File: src/rtl/aes_mix_columns.sv
// AES MixColumns / InvMixColumns over the full 128-bit state, all four columns in parallel.
// Optional single output register stage with a valid flag; no backpressure.
module aes_mix_columns #(
    parameter int REG_OUT = 1
) (
    input  logic         clk,
    input  logic         rst_n,
    input  logic         in_valid,
    input  logic         inv,
    input  logic [127:0] state_in,
    output logic         out_valid,
    output logic [127:0] state_out
);

    function automatic logic [7:0] xtime(input logic [7:0] x);
        return {x[6:0], 1'b0} ^ (x[7] ? 8'h1b : 8'h00);
    endfunction

    // One column: a0 is the most significant byte; inverse coefficients come from
    // 2x/4x/8x chains so no multiplier tables are needed.
    function automatic logic [31:0] mix_column(input logic [31:0] col, input logic inv_mode);
        logic [7:0] a0, a1, a2, a3;
        logic [7:0] m2_0, m2_1, m2_2, m2_3;
        logic [7:0] m3_0, m3_1, m3_2, m3_3;
        logic [7:0] m4_0, m4_1, m4_2, m4_3;
        logic [7:0] m8_0, m8_1, m8_2, m8_3;
        logic [7:0] m9_0, m9_1, m9_2, m9_3;
        logic [7:0] mb_0, mb_1, mb_2, mb_3;
        logic [7:0] md_0, md_1, md_2, md_3;
        logic [7:0] me_0, me_1, me_2, me_3;
        logic [31:0] fwd_col, inv_col;
        a0 = col[31:24];
        a1 = col[23:16];
        a2 = col[15:8];
        a3 = col[7:0];
        m2_0 = xtime(a0);   m2_1 = xtime(a1);   m2_2 = xtime(a2);   m2_3 = xtime(a3);
        m3_0 = m2_0 ^ a0;   m3_1 = m2_1 ^ a1;   m3_2 = m2_2 ^ a2;   m3_3 = m2_3 ^ a3;
        m4_0 = xtime(m2_0); m4_1 = xtime(m2_1); m4_2 = xtime(m2_2); m4_3 = xtime(m2_3);
        m8_0 = xtime(m4_0); m8_1 = xtime(m4_1); m8_2 = xtime(m4_2); m8_3 = xtime(m4_3);
        m9_0 = m8_0 ^ a0;   m9_1 = m8_1 ^ a1;   m9_2 = m8_2 ^ a2;   m9_3 = m8_3 ^ a3;
        mb_0 = m9_0 ^ m2_0; mb_1 = m9_1 ^ m2_1; mb_2 = m9_2 ^ m2_2; mb_3 = m9_3 ^ m2_3;
        md_0 = m9_0 ^ m4_0; md_1 = m9_1 ^ m4_1; md_2 = m9_2 ^ m4_2; md_3 = m9_3 ^ m4_3;
        me_0 = m8_0 ^ m4_0 ^ m2_0;
        me_1 = m8_1 ^ m4_1 ^ m2_1;
        me_2 = m8_2 ^ m4_2 ^ m2_2;
        me_3 = m8_3 ^ m4_3 ^ m2_3;
        fwd_col = {m2_0 ^ m3_1 ^ a2   ^ a3,
                   a0   ^ m2_1 ^ m3_2 ^ a3,
                   a0   ^ a1   ^ m2_2 ^ m3_3,
                   m3_0 ^ a1   ^ a2   ^ m2_3};
        inv_col = {me_0 ^ mb_1 ^ md_2 ^ m9_3,
                   m9_0 ^ me_1 ^ mb_2 ^ md_3,
                   md_0 ^ m9_1 ^ me_2 ^ mb_3,
                   mb_0 ^ md_1 ^ m9_2 ^ me_3};
        return inv_mode ? inv_col : fwd_col;
    endfunction

    logic [127:0] result;

    always_comb begin
        result = '0;
        for (int c = 0; c < 4; c++) begin
            result[127 - 32*c -: 32] = mix_column(state_in[127 - 32*c -: 32], inv);
        end
    end

    generate
        if (REG_OUT != 0) begin : g_reg
            logic [127:0] state_out_d, state_out_q;
            logic         out_valid_d, out_valid_q;

            // Output holds its last value when no new state is presented.
            always_comb begin
                state_out_d = state_out_q;
                out_valid_d = in_valid;
                if (in_valid) begin
                    state_out_d = result;
                end
            end

            always_ff @(posedge clk or negedge rst_n) begin
                if (!rst_n) begin
                    state_out_q <= '0;
                    out_valid_q <= 1'b0;
                end else begin
                    state_out_q <= state_out_d;
                    out_valid_q <= out_valid_d;
                end
            end

            assign state_out = state_out_q;
            assign out_valid = out_valid_q;
        end else begin : g_comb
            logic unused_clk_rst;
            assign unused_clk_rst = clk ^ rst_n;
            assign state_out      = result;
            assign out_valid      = in_valid;
        end
    endgenerate

endmodule

File: config.mk
export PLATFORM = ihp-sg13g2
export DESIGN_NAME = aes_mix_columns
export DESIGN_NICKNAME = d
export VERILOG_FILES = /design/src/rtl/aes_mix_columns.sv
export SDC_FILE = /design/constraint.sdc
export NUM_CORES = 1
export LEC_CHECK = 0
export BUFFER_PORTS_ARGS = -buffer_cell sg13g2_buf_4
export CAP_MARGIN = 40
export CORE_MARGIN = 20
export CORE_UTILIZATION = 45
export CTS_CLUSTER_DIAMETER = 40
export DETAILED_ROUTE_END_ITERATION = 12
export SYNTH_ARGS = -nofsm -noshare
export SYNTH_HDL_FRONTEND = slang
export SYNTH_SLANG_ARGS = --single-unit
File: constraint.sdc
create_clock -name clk -period 1.6 [get_ports clk]
set_input_delay 0.08 -clock clk [delete_from_list [all_inputs] [get_ports clk]]
set_output_delay 0.08 -clock clk [all_outputs]
set_load 0.1 [all_outputs]
# After elaboration in Yosys (flattened, before gate mapping)
# Index checks and enable logic that the tools add are counted.
[word_totals]
reg_bits = 129
inputBits = 132
output_inout_bits = 129
word_cells = 294
[op_classes]
mux = 52
bitwise = 240
[ops]
columns = ["op", "count"]
rows = [
  ["$xor 8x8->8", 192],
  ["$xor 8x5->8", 48],
  ["$mux 5", 48],
  ["$mux 32", 4],
]

# Longest topological paths before layout
# Gate-level depths: netlist of the first run.
[logic_depth]
word_depth = 12
depth_mapped = 10
ltp_nobuf = 8

# Worst setup path after synthesis of the first run
# OpenSTA, ideal clock, no wires.
[synth_path]
path_type = "input -> register"
start = "in state_in[30]"
end = "reg g_reg.state_out_q[18] (netlist: state_out[18])"
setup_ns = 0.125
t_arrival_ns = 1.231
required_time_ns = 1.475
slack_ns = 0.244
stages = 10
path_buffers = 2
path_cell_list = "buf_1 > xnor2_1 > buf_1 > xor2_1 > xnor2_1 > xnor2_1 > nand2_1 > xnor2_1 > xnor2_1 > a21oi_1"
[synth_between]
elab_chain_len = 9
[synth_rtl]
columns = ["element", "line", "rtl"]
rows = [
  ["start: declaration", "10", "input logic [127:0] state_in,"],
  ["$xor 8x5->8", "16", "return {x[6:0], 1'b0} ^ (x[7] ? 8'h1b : 8'h00);"],
  ["$mux 5", "16", ""],
  ["$xor 8x5->8 (2 in a row)", "16", ""],
  ["$xor 8x8->8", "40", "m9_0 = m8_0 ^ a0; m9_1 = m8_1 ^ a1; m9_2 = m8_2 ^ a2; m9_3 = m8_3 ^ a3;"],
  ["$xor 8x8->8 (3 in a row)", "52", "m9_0 ^ me_1 ^ mb_2 ^ md_3,"],
  ["$mux 32", "55", "return inv_mode ? inv_col : fwd_col;"],
  ["end signal: assignment", "86", "state_out_q <= state_out_d;"],
  ["end: declaration", "69", "logic [127:0] state_out_d, state_out_q;"],
]
# Every way passes these cells.
# A chain may end at the register's enable or synchronous reset.

# Final worst setup path of the first run
[layout_path]
start = "in state_in[26]"
end = "reg g_reg.state_out_q[5] (netlist: state_out[5])"
[layout_between]
elab_chain_len = 9
[layout_rtl]
columns = ["element", "line", "rtl"]
rows = [
  ["$xor 8x5->8 (3 in a row)", "16", ""],
  ["$xor 8x8->8", "40", ""],
  ["$xor 8x8->8", "41", "mb_0 = m9_0 ^ m2_0; mb_1 = m9_1 ^ m2_1; mb_2 = m9_2 ^ m2_2; mb_3 = m9_3 ^ m2_3;"],
  ["$xor 8x8->8 (3 in a row)", "54", "mb_0 ^ md_1 ^ m9_2 ^ me_3};"],
  ["$mux 32", "55", ""],
]
# Every way passes these cells.

==> results of run 1 <==
-- power groups by stage --
stage,Clock [mW],Combinational [mW],Sequential (mW)
after floorplan,0,5.53,10.3
after global placement,0,12.6,6.40
after detailed placement,0,12.7,6.41
after CTS,4.33,12.7,6.39
after global routing,4.50,13.4,6.47
final,4.29,12.7,6.37
-- worst max-delay path by stage --
stage / startpoint / endpoint / cells past startpoint
floorplan: state_in[30] / state_out[18] / 10
global placement: state_in[55] / state_out[45] / 8
detailed placement: state_in[55] / state_out[45] / 8
CTS: state_in[26] / state_out[5] / 9
global route: state_in[26] / state_out[5] / 9
finish: state_in[26] / state_out[5] / 9
-- synth_stat cells, drive strengths merged --
| master | number | share of area [%] |
|---|---|---|
| nand4 | 3 | 0.12 |
| inv | 52 | 1.0 |
| nor2b | 1 | 0.032 |
| mux2 | 5 | 0.32 |
| dfrbpq | 129 | 23 |
| nand2 | 81 | 2.1 |
| a22oi | 57 | 2.2 |
| nand3b | 4 | 0.18 |
| nor2 | 89 | 2.3 |
| xor2 | 180 | 9.3 |
| a21oi | 134 | 4.3 |
| a221oi | 1 | 0.052 |
| o21ai | 14 | 0.45 |
| a21o | 1 | 0.045 |
| nand2b | 1 | 0.032 |
| xnor2 | 928 | 48 |
| buf | 196 | 6.3 |
| dlygate4sd2 | 2 | 0.10 |
| nor3 | 3 | 0.097 |
| and2 | 2 | 0.065 |
-- layout make-up --
type | count | area, µm²
Timing Repair Buffer | 448 | 5264
Sequential cell | 129 | 6320
Inverter | 52 | 283.0
Clock buffer | 49 | 1504
Fill cell | 3472 | 28160
Multi-Input combinational cell | 1504 | 19550
Clock inverter | 1 | 5.443
-- registers in the layout (all words and copies together), names as in the netlist --
register and flops:
state_out 128, out_valid 1
-- critical path, delay by kind of cell --
| family | cells | cell delay (ns) |
|---|---|---|
| AOI/OAI and AO/OA | 2 | 0.19 |
| xor gates and xnor gates | 5 | 0.87 |
| buffers and inverters | 2 | 0.46 |
-- per-stage QoR --
stage,hold slack (ns),std cells,worst slack (ns),power [mW]
after floorplan,0.1122,1883,0.2442,15.79
after global placement,0.2895,2127,0.03848,19.00
after detailed placement,0.2903,2127,0.02351,19.08
after CTS,0.008383,2183,0.3029,23.46
after global routing,0.01956,2183,0.2234,24.40
final,0.03410,2183,0.2360,23.33
-- layer usage --
layer,vias up,GRT usage (%),part of all wire [%]
Metal1,6468,-,-
Metal2,5896,25.27,51
Metal3,176,18.13,47
Metal4,2,0.08187,2.0
Metal5,-,0,0.0044
-- cells by family after synthesis --
| family | after synthesis | share of synthesized area, % |
|---|---|---|
| compound gates | 207 | 7.114 |
| simple gates | 184 | 4.966 |
| mux | 5 | 0.3246 |
| flops | 129 | 22.61 |
| buf+inv | 250 | 7.440 |
| xor+xnor | 1108 | 57.54 |
==> key figures, run 1 <==
Die
  • N_taps: 0
  • Die W: 289.2 µm
  • Initial core utilization: 45.75%
  • Total die area: 83,650 µm²
  • Number of top-level design ports: 261
  • Area of the core: 61,090 µm²
  • Die Ht: 289.2 µm
  • FP Rows: 65

Power
  • Pwr dens: 708.5 nW/µm²
  • Leak: 1986 nW
  • P_sw: 10.01 mW
  • Switching share of total power: 42.91%
  • Sequential Power Share: 27.3%
  • VDD IR-drop max: 16,530 µV
  • Clk pwr share: 18.4%
  • Pint: 13.32 mW
  • Comb pwr share: 54.3%

Clocking
  • Inserted Clock Buffers: 49
  • Clk slew on worst S/H paths: 0.03 ns
  • CTS root buf: buf_8
  • Post-cts hold buffer count: 6
  • Clock Sink Count: 129
  • Setup Fix Bufs, Post-CTS: 0
  • Clock latency on the worst-skew pair: 0.37 ns
  • Clock tree buffer depth: 3
  • Post-CTS Resized: 0
  • H-tree depth: 5
  • CTS tree: done

Placed design
  • PortBufs: 260
  • Placed cell areas: 31,320 µm²
  • Gp weighted congestion: 0.5492
  • DP HPWL: 57,750 µm

Setup path
  • Slowest stage cell on the critical path: dlygate4sd3_1
  • Worst EP required: 1.84 ns
  • Cell mode on critical path: xnor2_1
  • CP Class: in2reg
  • CP cell instances: dlygate4sd3_1, buf_4, xor2_1, xnor2_1, xnor2_1, xor2_1, xnor2_1, a21o_1, a22oi_1
  • Worst r2r src: state_out[60]
  • R2R depth: 2
  • CP Launch Type: input pin
  • FF-to-FF End: state_out[60]
  • Worst setup EP type: flop
  • Largest stage delay on the critical path: 0.35 ns
  • Crit Path Max Fanout: 4
  • FF-to-FF setup slack: 1.08 ns
  • Crit path DAT: 1.61 ns

Route
  • Initial drt markers: 593
  • Final WL: 68,760 µm
  • Antenna viol nets, final: 0
  • Routed length on Metal4: 1382 µm
  • DR vias/cell: 5.745
  • Pre-antenna DRT Iters: 4
  • Metal3 Wirelength: 32,120 µm
  • Metal2 Routed Length: 35,260 µm
  • DRC Markers: 0
  • Wire per inst: 31.50 µm
  • Via count: 12,540

Yosys
  • Ys Warns: 1
  • Avg Cell Area, Syn: 14.84 µm²
  • Sequential element share of the synthesized area: 22.61%
  • #FFs+latches synth: 129
  • Syn Nets: 2,015
  • Cell variety after synth: 25
  • Instance count of the mapped netlist: 1,883
  • Post-synthesis cell area: 27,950 µm²

Global routing
  • Global Route Usage Sum: 10.70%
  • Largest net degree at the start of global routing: 17
  • First-pass GRT wire length: 102,700 µm
  • Vias in the first global route: 13,700
  • Initial antenna violation count: 0
  • Global route total overflow: 0

Timing
  • Fmax: 733.1 MHz
  • RSZ-0062 raised after global routing: false
  • Post-route minimum period: 1.364 ns
  • Max-slew violations: 0
  • Final Hold Fails: 0
  • Setup TNS: 0 ns
  • Tcrit/Tclk final: 85.25%
  • Final setup fails: 0
  • Max transition margin: 84.77%
  • Skew final: 0 ns
  • Slew @ Worst Pin: 0.3818 ns
  • Max-fanout violation count: 1

Status
  • Status: finished with violations
  • Failing checks: max-fanout violations

Hold path
  • Worst hold path type: in2reg
  • Hold Path End: state_out[53]
  • Worst Hold Path Cells: 4
  • Worst Hold Launch: state_in[52]

Finish
  • Synthesis-to-finish area growth: 17.81%
  • Commonest non-fill, non-tap cell in the layout: xnor2_1
  • Final Net Count: 2,316
  • Design area: 32,930 µm²
  • # diodes: 0
  • Most frequent cells in the layout: 928 x xnor2_1, 261 x buf_4, 180 x xor2_1, 162 x buf_1, 134 x a21oi_1
  • Layout cell share with drive strength beyond 1: 15.16%
  • Layout Utilization: 53.90%

Flow run
  • Maxcap violations: 0
(Power assumes the default switching activity.)
==> run 2: changes to the inputs <==
==> constraint.sdc (replaced) <==
create_clock -name clk -period 1.4 [get_ports clk]
set_input_delay 0.07 -clock clk [delete_from_list [all_inputs] [get_ports clk]]
set_output_delay 0.07 -clock clk [all_outputs]
set_load 0.1 [all_outputs]
==> run 2 against run 1 <==
Combinational power is 17% higher. Critical path depth stayed put. Design area is 4.3% higher. The flow still finishes with violations (max-fanout violations).
==> key figures, run 2 (same netlist as run 1, synthesis figures left out) <==
Status
  • Status: finished with violations (unchanged)
  • Failing checks: max-fanout violations (unchanged)

Power
  • VDD IR-drop max: 36,240 µV (was 16,530 µV)
  • Comb pwr share: 54.7% (was 54.3%)
  • Switching share of total power: 42.92% (was 42.91%)
  • Total power: 27.08 mW (was 23.33 mW)
  • Pwr dens: 788.7 nW/µm² (was 708.5 nW/µm²)
  • Leak: 1924 nW (was 1986 nW)
  • Pint: 15.46 mW (was 13.32 mW)
  • Clk pwr share: 18.4% (about the same)
  • P_sw: 11.62 mW (was 10.01 mW)
  • Sequential Power Share: 26.9% (was 27.3%)

Global routing
  • Global Route Usage Sum: 10.88% (was 10.70%)
  • Vias in the first global route: 14,250 (was 13,700)
  • Global route total overflow: 0 (unchanged)
  • First-pass GRT wire length: 105,100 µm (was 102,700 µm)
  • Largest net degree at the start of global routing: 17 (unchanged)
  • Initial antenna violation count: 0 (unchanged)

Setup path
  • Worst EP required: 1.66 ns (was 1.84 ns)
  • Largest stage delay on the critical path: 0.36 ns (was 0.35 ns)
  • Slowest stage cell on the critical path: dlygate4sd3_1 (unchanged)
  • Cell mode on critical path: xnor2_1 (unchanged)
  • CP cell instances: dlygate4sd3_1, buf_4, xnor2_1, xnor2_1, xnor2_1, xnor2_1, nand2_1, xnor2_1, mux2_1 (was dlygate4sd3_1, buf_4, xor2_1, xnor2_1, xnor2_1, xor2_1, xnor2_1, a21o_1, a22oi_1)
  • Crit Path Max Fanout: 6 (was 4)
  • Crit path DAT: 1.57 ns (was 1.61 ns)
  • Worst setup EP type: flop (unchanged)
  • CP Launch Type: input pin (unchanged)
  • CP Class: in2reg (unchanged)

Flow run
  • Maxcap violations: 0 (unchanged)

Timing
  • RSZ-0062 raised after global routing: false (unchanged)
  • Skew final: 0 ns (unchanged)
  • Setup TNS: 0 ns (unchanged)
  • Final setup fails: 0 (unchanged)
  • Max-slew violations: 0 (unchanged)
  • Slew @ Worst Pin: 0.3797 ns (was 0.3818 ns)
  • Post-route minimum period: 1.316 ns
  • Tcrit/Tclk final: 94.03%
  • Fmax: 759.6 MHz
  • Final Hold Fails: 0 (unchanged)
  • Max-fanout violation count: 1 (unchanged)
  • Max transition margin: 84.86% (was 84.77%)

Clocking
  • CTS tree: done (unchanged)
  • Clk slew on worst S/H paths: 0.03 ns (about the same)
  • Clock tree buffer depth: 3 (unchanged)
  • CTS root buf: buf_8 (unchanged)
  • Inserted Clock Buffers: 49 (unchanged)
  • H-tree depth: 5 (unchanged)
  • Clock latency on the worst-skew pair: 0.38 ns (was 0.37 ns)
  • Clock Sink Count: 129 (unchanged)

Die
  • Die W: 289.2 µm (unchanged)
  • N_taps: 0 (unchanged)
  • Number of top-level design ports: 261 (unchanged)
  • Area of the core: 61,090 µm² (unchanged)
  • Total die area: 83,650 µm² (unchanged)
  • Initial core utilization: 45.75% (unchanged)
  • FP Rows: 65 (unchanged)
  • Die Ht: 289.2 µm (unchanged)

Finish
  • Multi-input combinational cell area: 19,550 µm² (unchanged)
  • Fill cells: 3,391 (was 3,472)
  • Synthesis-to-finish area growth: 22.85% (was 17.81%)
  • Register area: 6320 µm² (unchanged)
  • Max reg flops: 128 (unchanged)
  • Most frequent cells in the layout: 928 x xnor2_1, 281 x buf_1, 263 x buf_4, 180 x xor2_1, 134 x a21oi_1 (was 928 x xnor2_1, 261 x buf_4, 180 x xor2_1, 162 x buf_1, 134 x a21oi_1)
  • Final Net Count: 2,479 (was 2,316)
  • # diodes: 0 (unchanged)
  • Commonest non-fill, non-tap cell in the layout: xnor2_1 (unchanged)
  • Layout cell share with drive strength beyond 1: 15.86% (was 15.16%)
  • Design area: 34,340 µm² (was 32,930 µm²)

Route
  • DR vias/cell: 5.657 (was 5.745)
  • Final WL: 70,210 µm (was 68,760 µm)
  • DRC Markers: 0 (unchanged)
  • Pre-antenna DRT Iters: 4 (unchanged)
  • Via count: 13,270 (was 12,540)
  • Initial drt markers: 510 (was 593)
  • Wire per inst: 29.93 µm (was 31.50 µm)
  • Antenna viol nets, final: 0 (unchanged)

Hold path
  • Worst hold path type: in2reg (unchanged)

Placed design
  • Placed cell areas: 32,660 µm² (was 31,320 µm²)
  • PortBufs: 260 (unchanged)
  • Gp weighted congestion: 0.5516 (was 0.5492)
  • DP HPWL: 59,210 µm (was 57,750 µm)
==> run 2: path summary, 6_finish.rpt <==
kind	cells after the start	startpoint	slack [ns]	end
max in group asynchronous	5	rst_n	0.60	state_out[60]
max reg2reg	2	state_out[60]	0.87	state_out[60]
max	9	state_in[114]	0.08	state_out[101]
min in group asynchronous	2	rst_n	0.29	state_out[96]
min reg2reg	2	state_out[123]	0.30	state_out[123]
min	4	state_in[50]	0.02	state_out[34]
==> run 2: what timing repair did <==
item / 4_1_cts / 5_1_grt
setup buffers: 0 / 2
hold buffers: 9 / 0
hold endpoints to repair: 12 / 0
resized for setup: 0 / 2
endpoints found under the setup margin: 0 / 3
==> run 2: layout make-up <==
type	instances	share of cell area (%)
repair buffers	611	19.43
inverters	52	0.8243
clock buffers	49	4.380
multi-input cells	1504	56.94
clock inverters	1	0.01585
flip-flops and latches	129	18.40
==> run 2: through the flow <==
stage | worst slack [ns] | instances | util (%) | hold WS, ns
after floorplan | 0.05424 | 1883 | - | 0.1022
after global placement | -0.06383 | 2285 | 53.46 | 0.2909
after detailed placement | -0.06226 | 2285 | 53.46 | 0.2886
after CTS | 0.07342 | 2344 | 56.17 | 0.0005570
after global routing | 0.03378 | 2346 | 56.21 | 0.001185
final | 0.08352 | 2346 | 56.21 | 0.02049
==> run 2: routing by layer <==
metal,GRT usage [%],vias up,wire length [µm]
Metal4,0.08699,0,1658
Metal2,25.77,6225,35830
Metal5,0,-,0
Metal1,-,6817,-
Metal3,18.37,229,32730
==> run 2: power groups by stage <==
stage / Sequential [mW] / Clock (mW) / Combinational (mW)
after CTS: 7.30 / 5.03 / 14.9
final: 7.28 / 4.98 / 14.8
after detailed placement: 7.32 / 0 / 14.8
after global routing: 7.40 / 5.21 / 15.7
after floorplan: 11.7 / 0 / 6.32
after global placement: 7.29 / 0 / 14.7
==> run 2: critical path: cells and delay by family <==
family | cells | cell delay, ns
and+or+nand+nor | 1 | 0.09
muxes | 1 | 0.11
xor gates and xnor gates | 5 | 0.82
buffers and inverters | 2 | 0.49
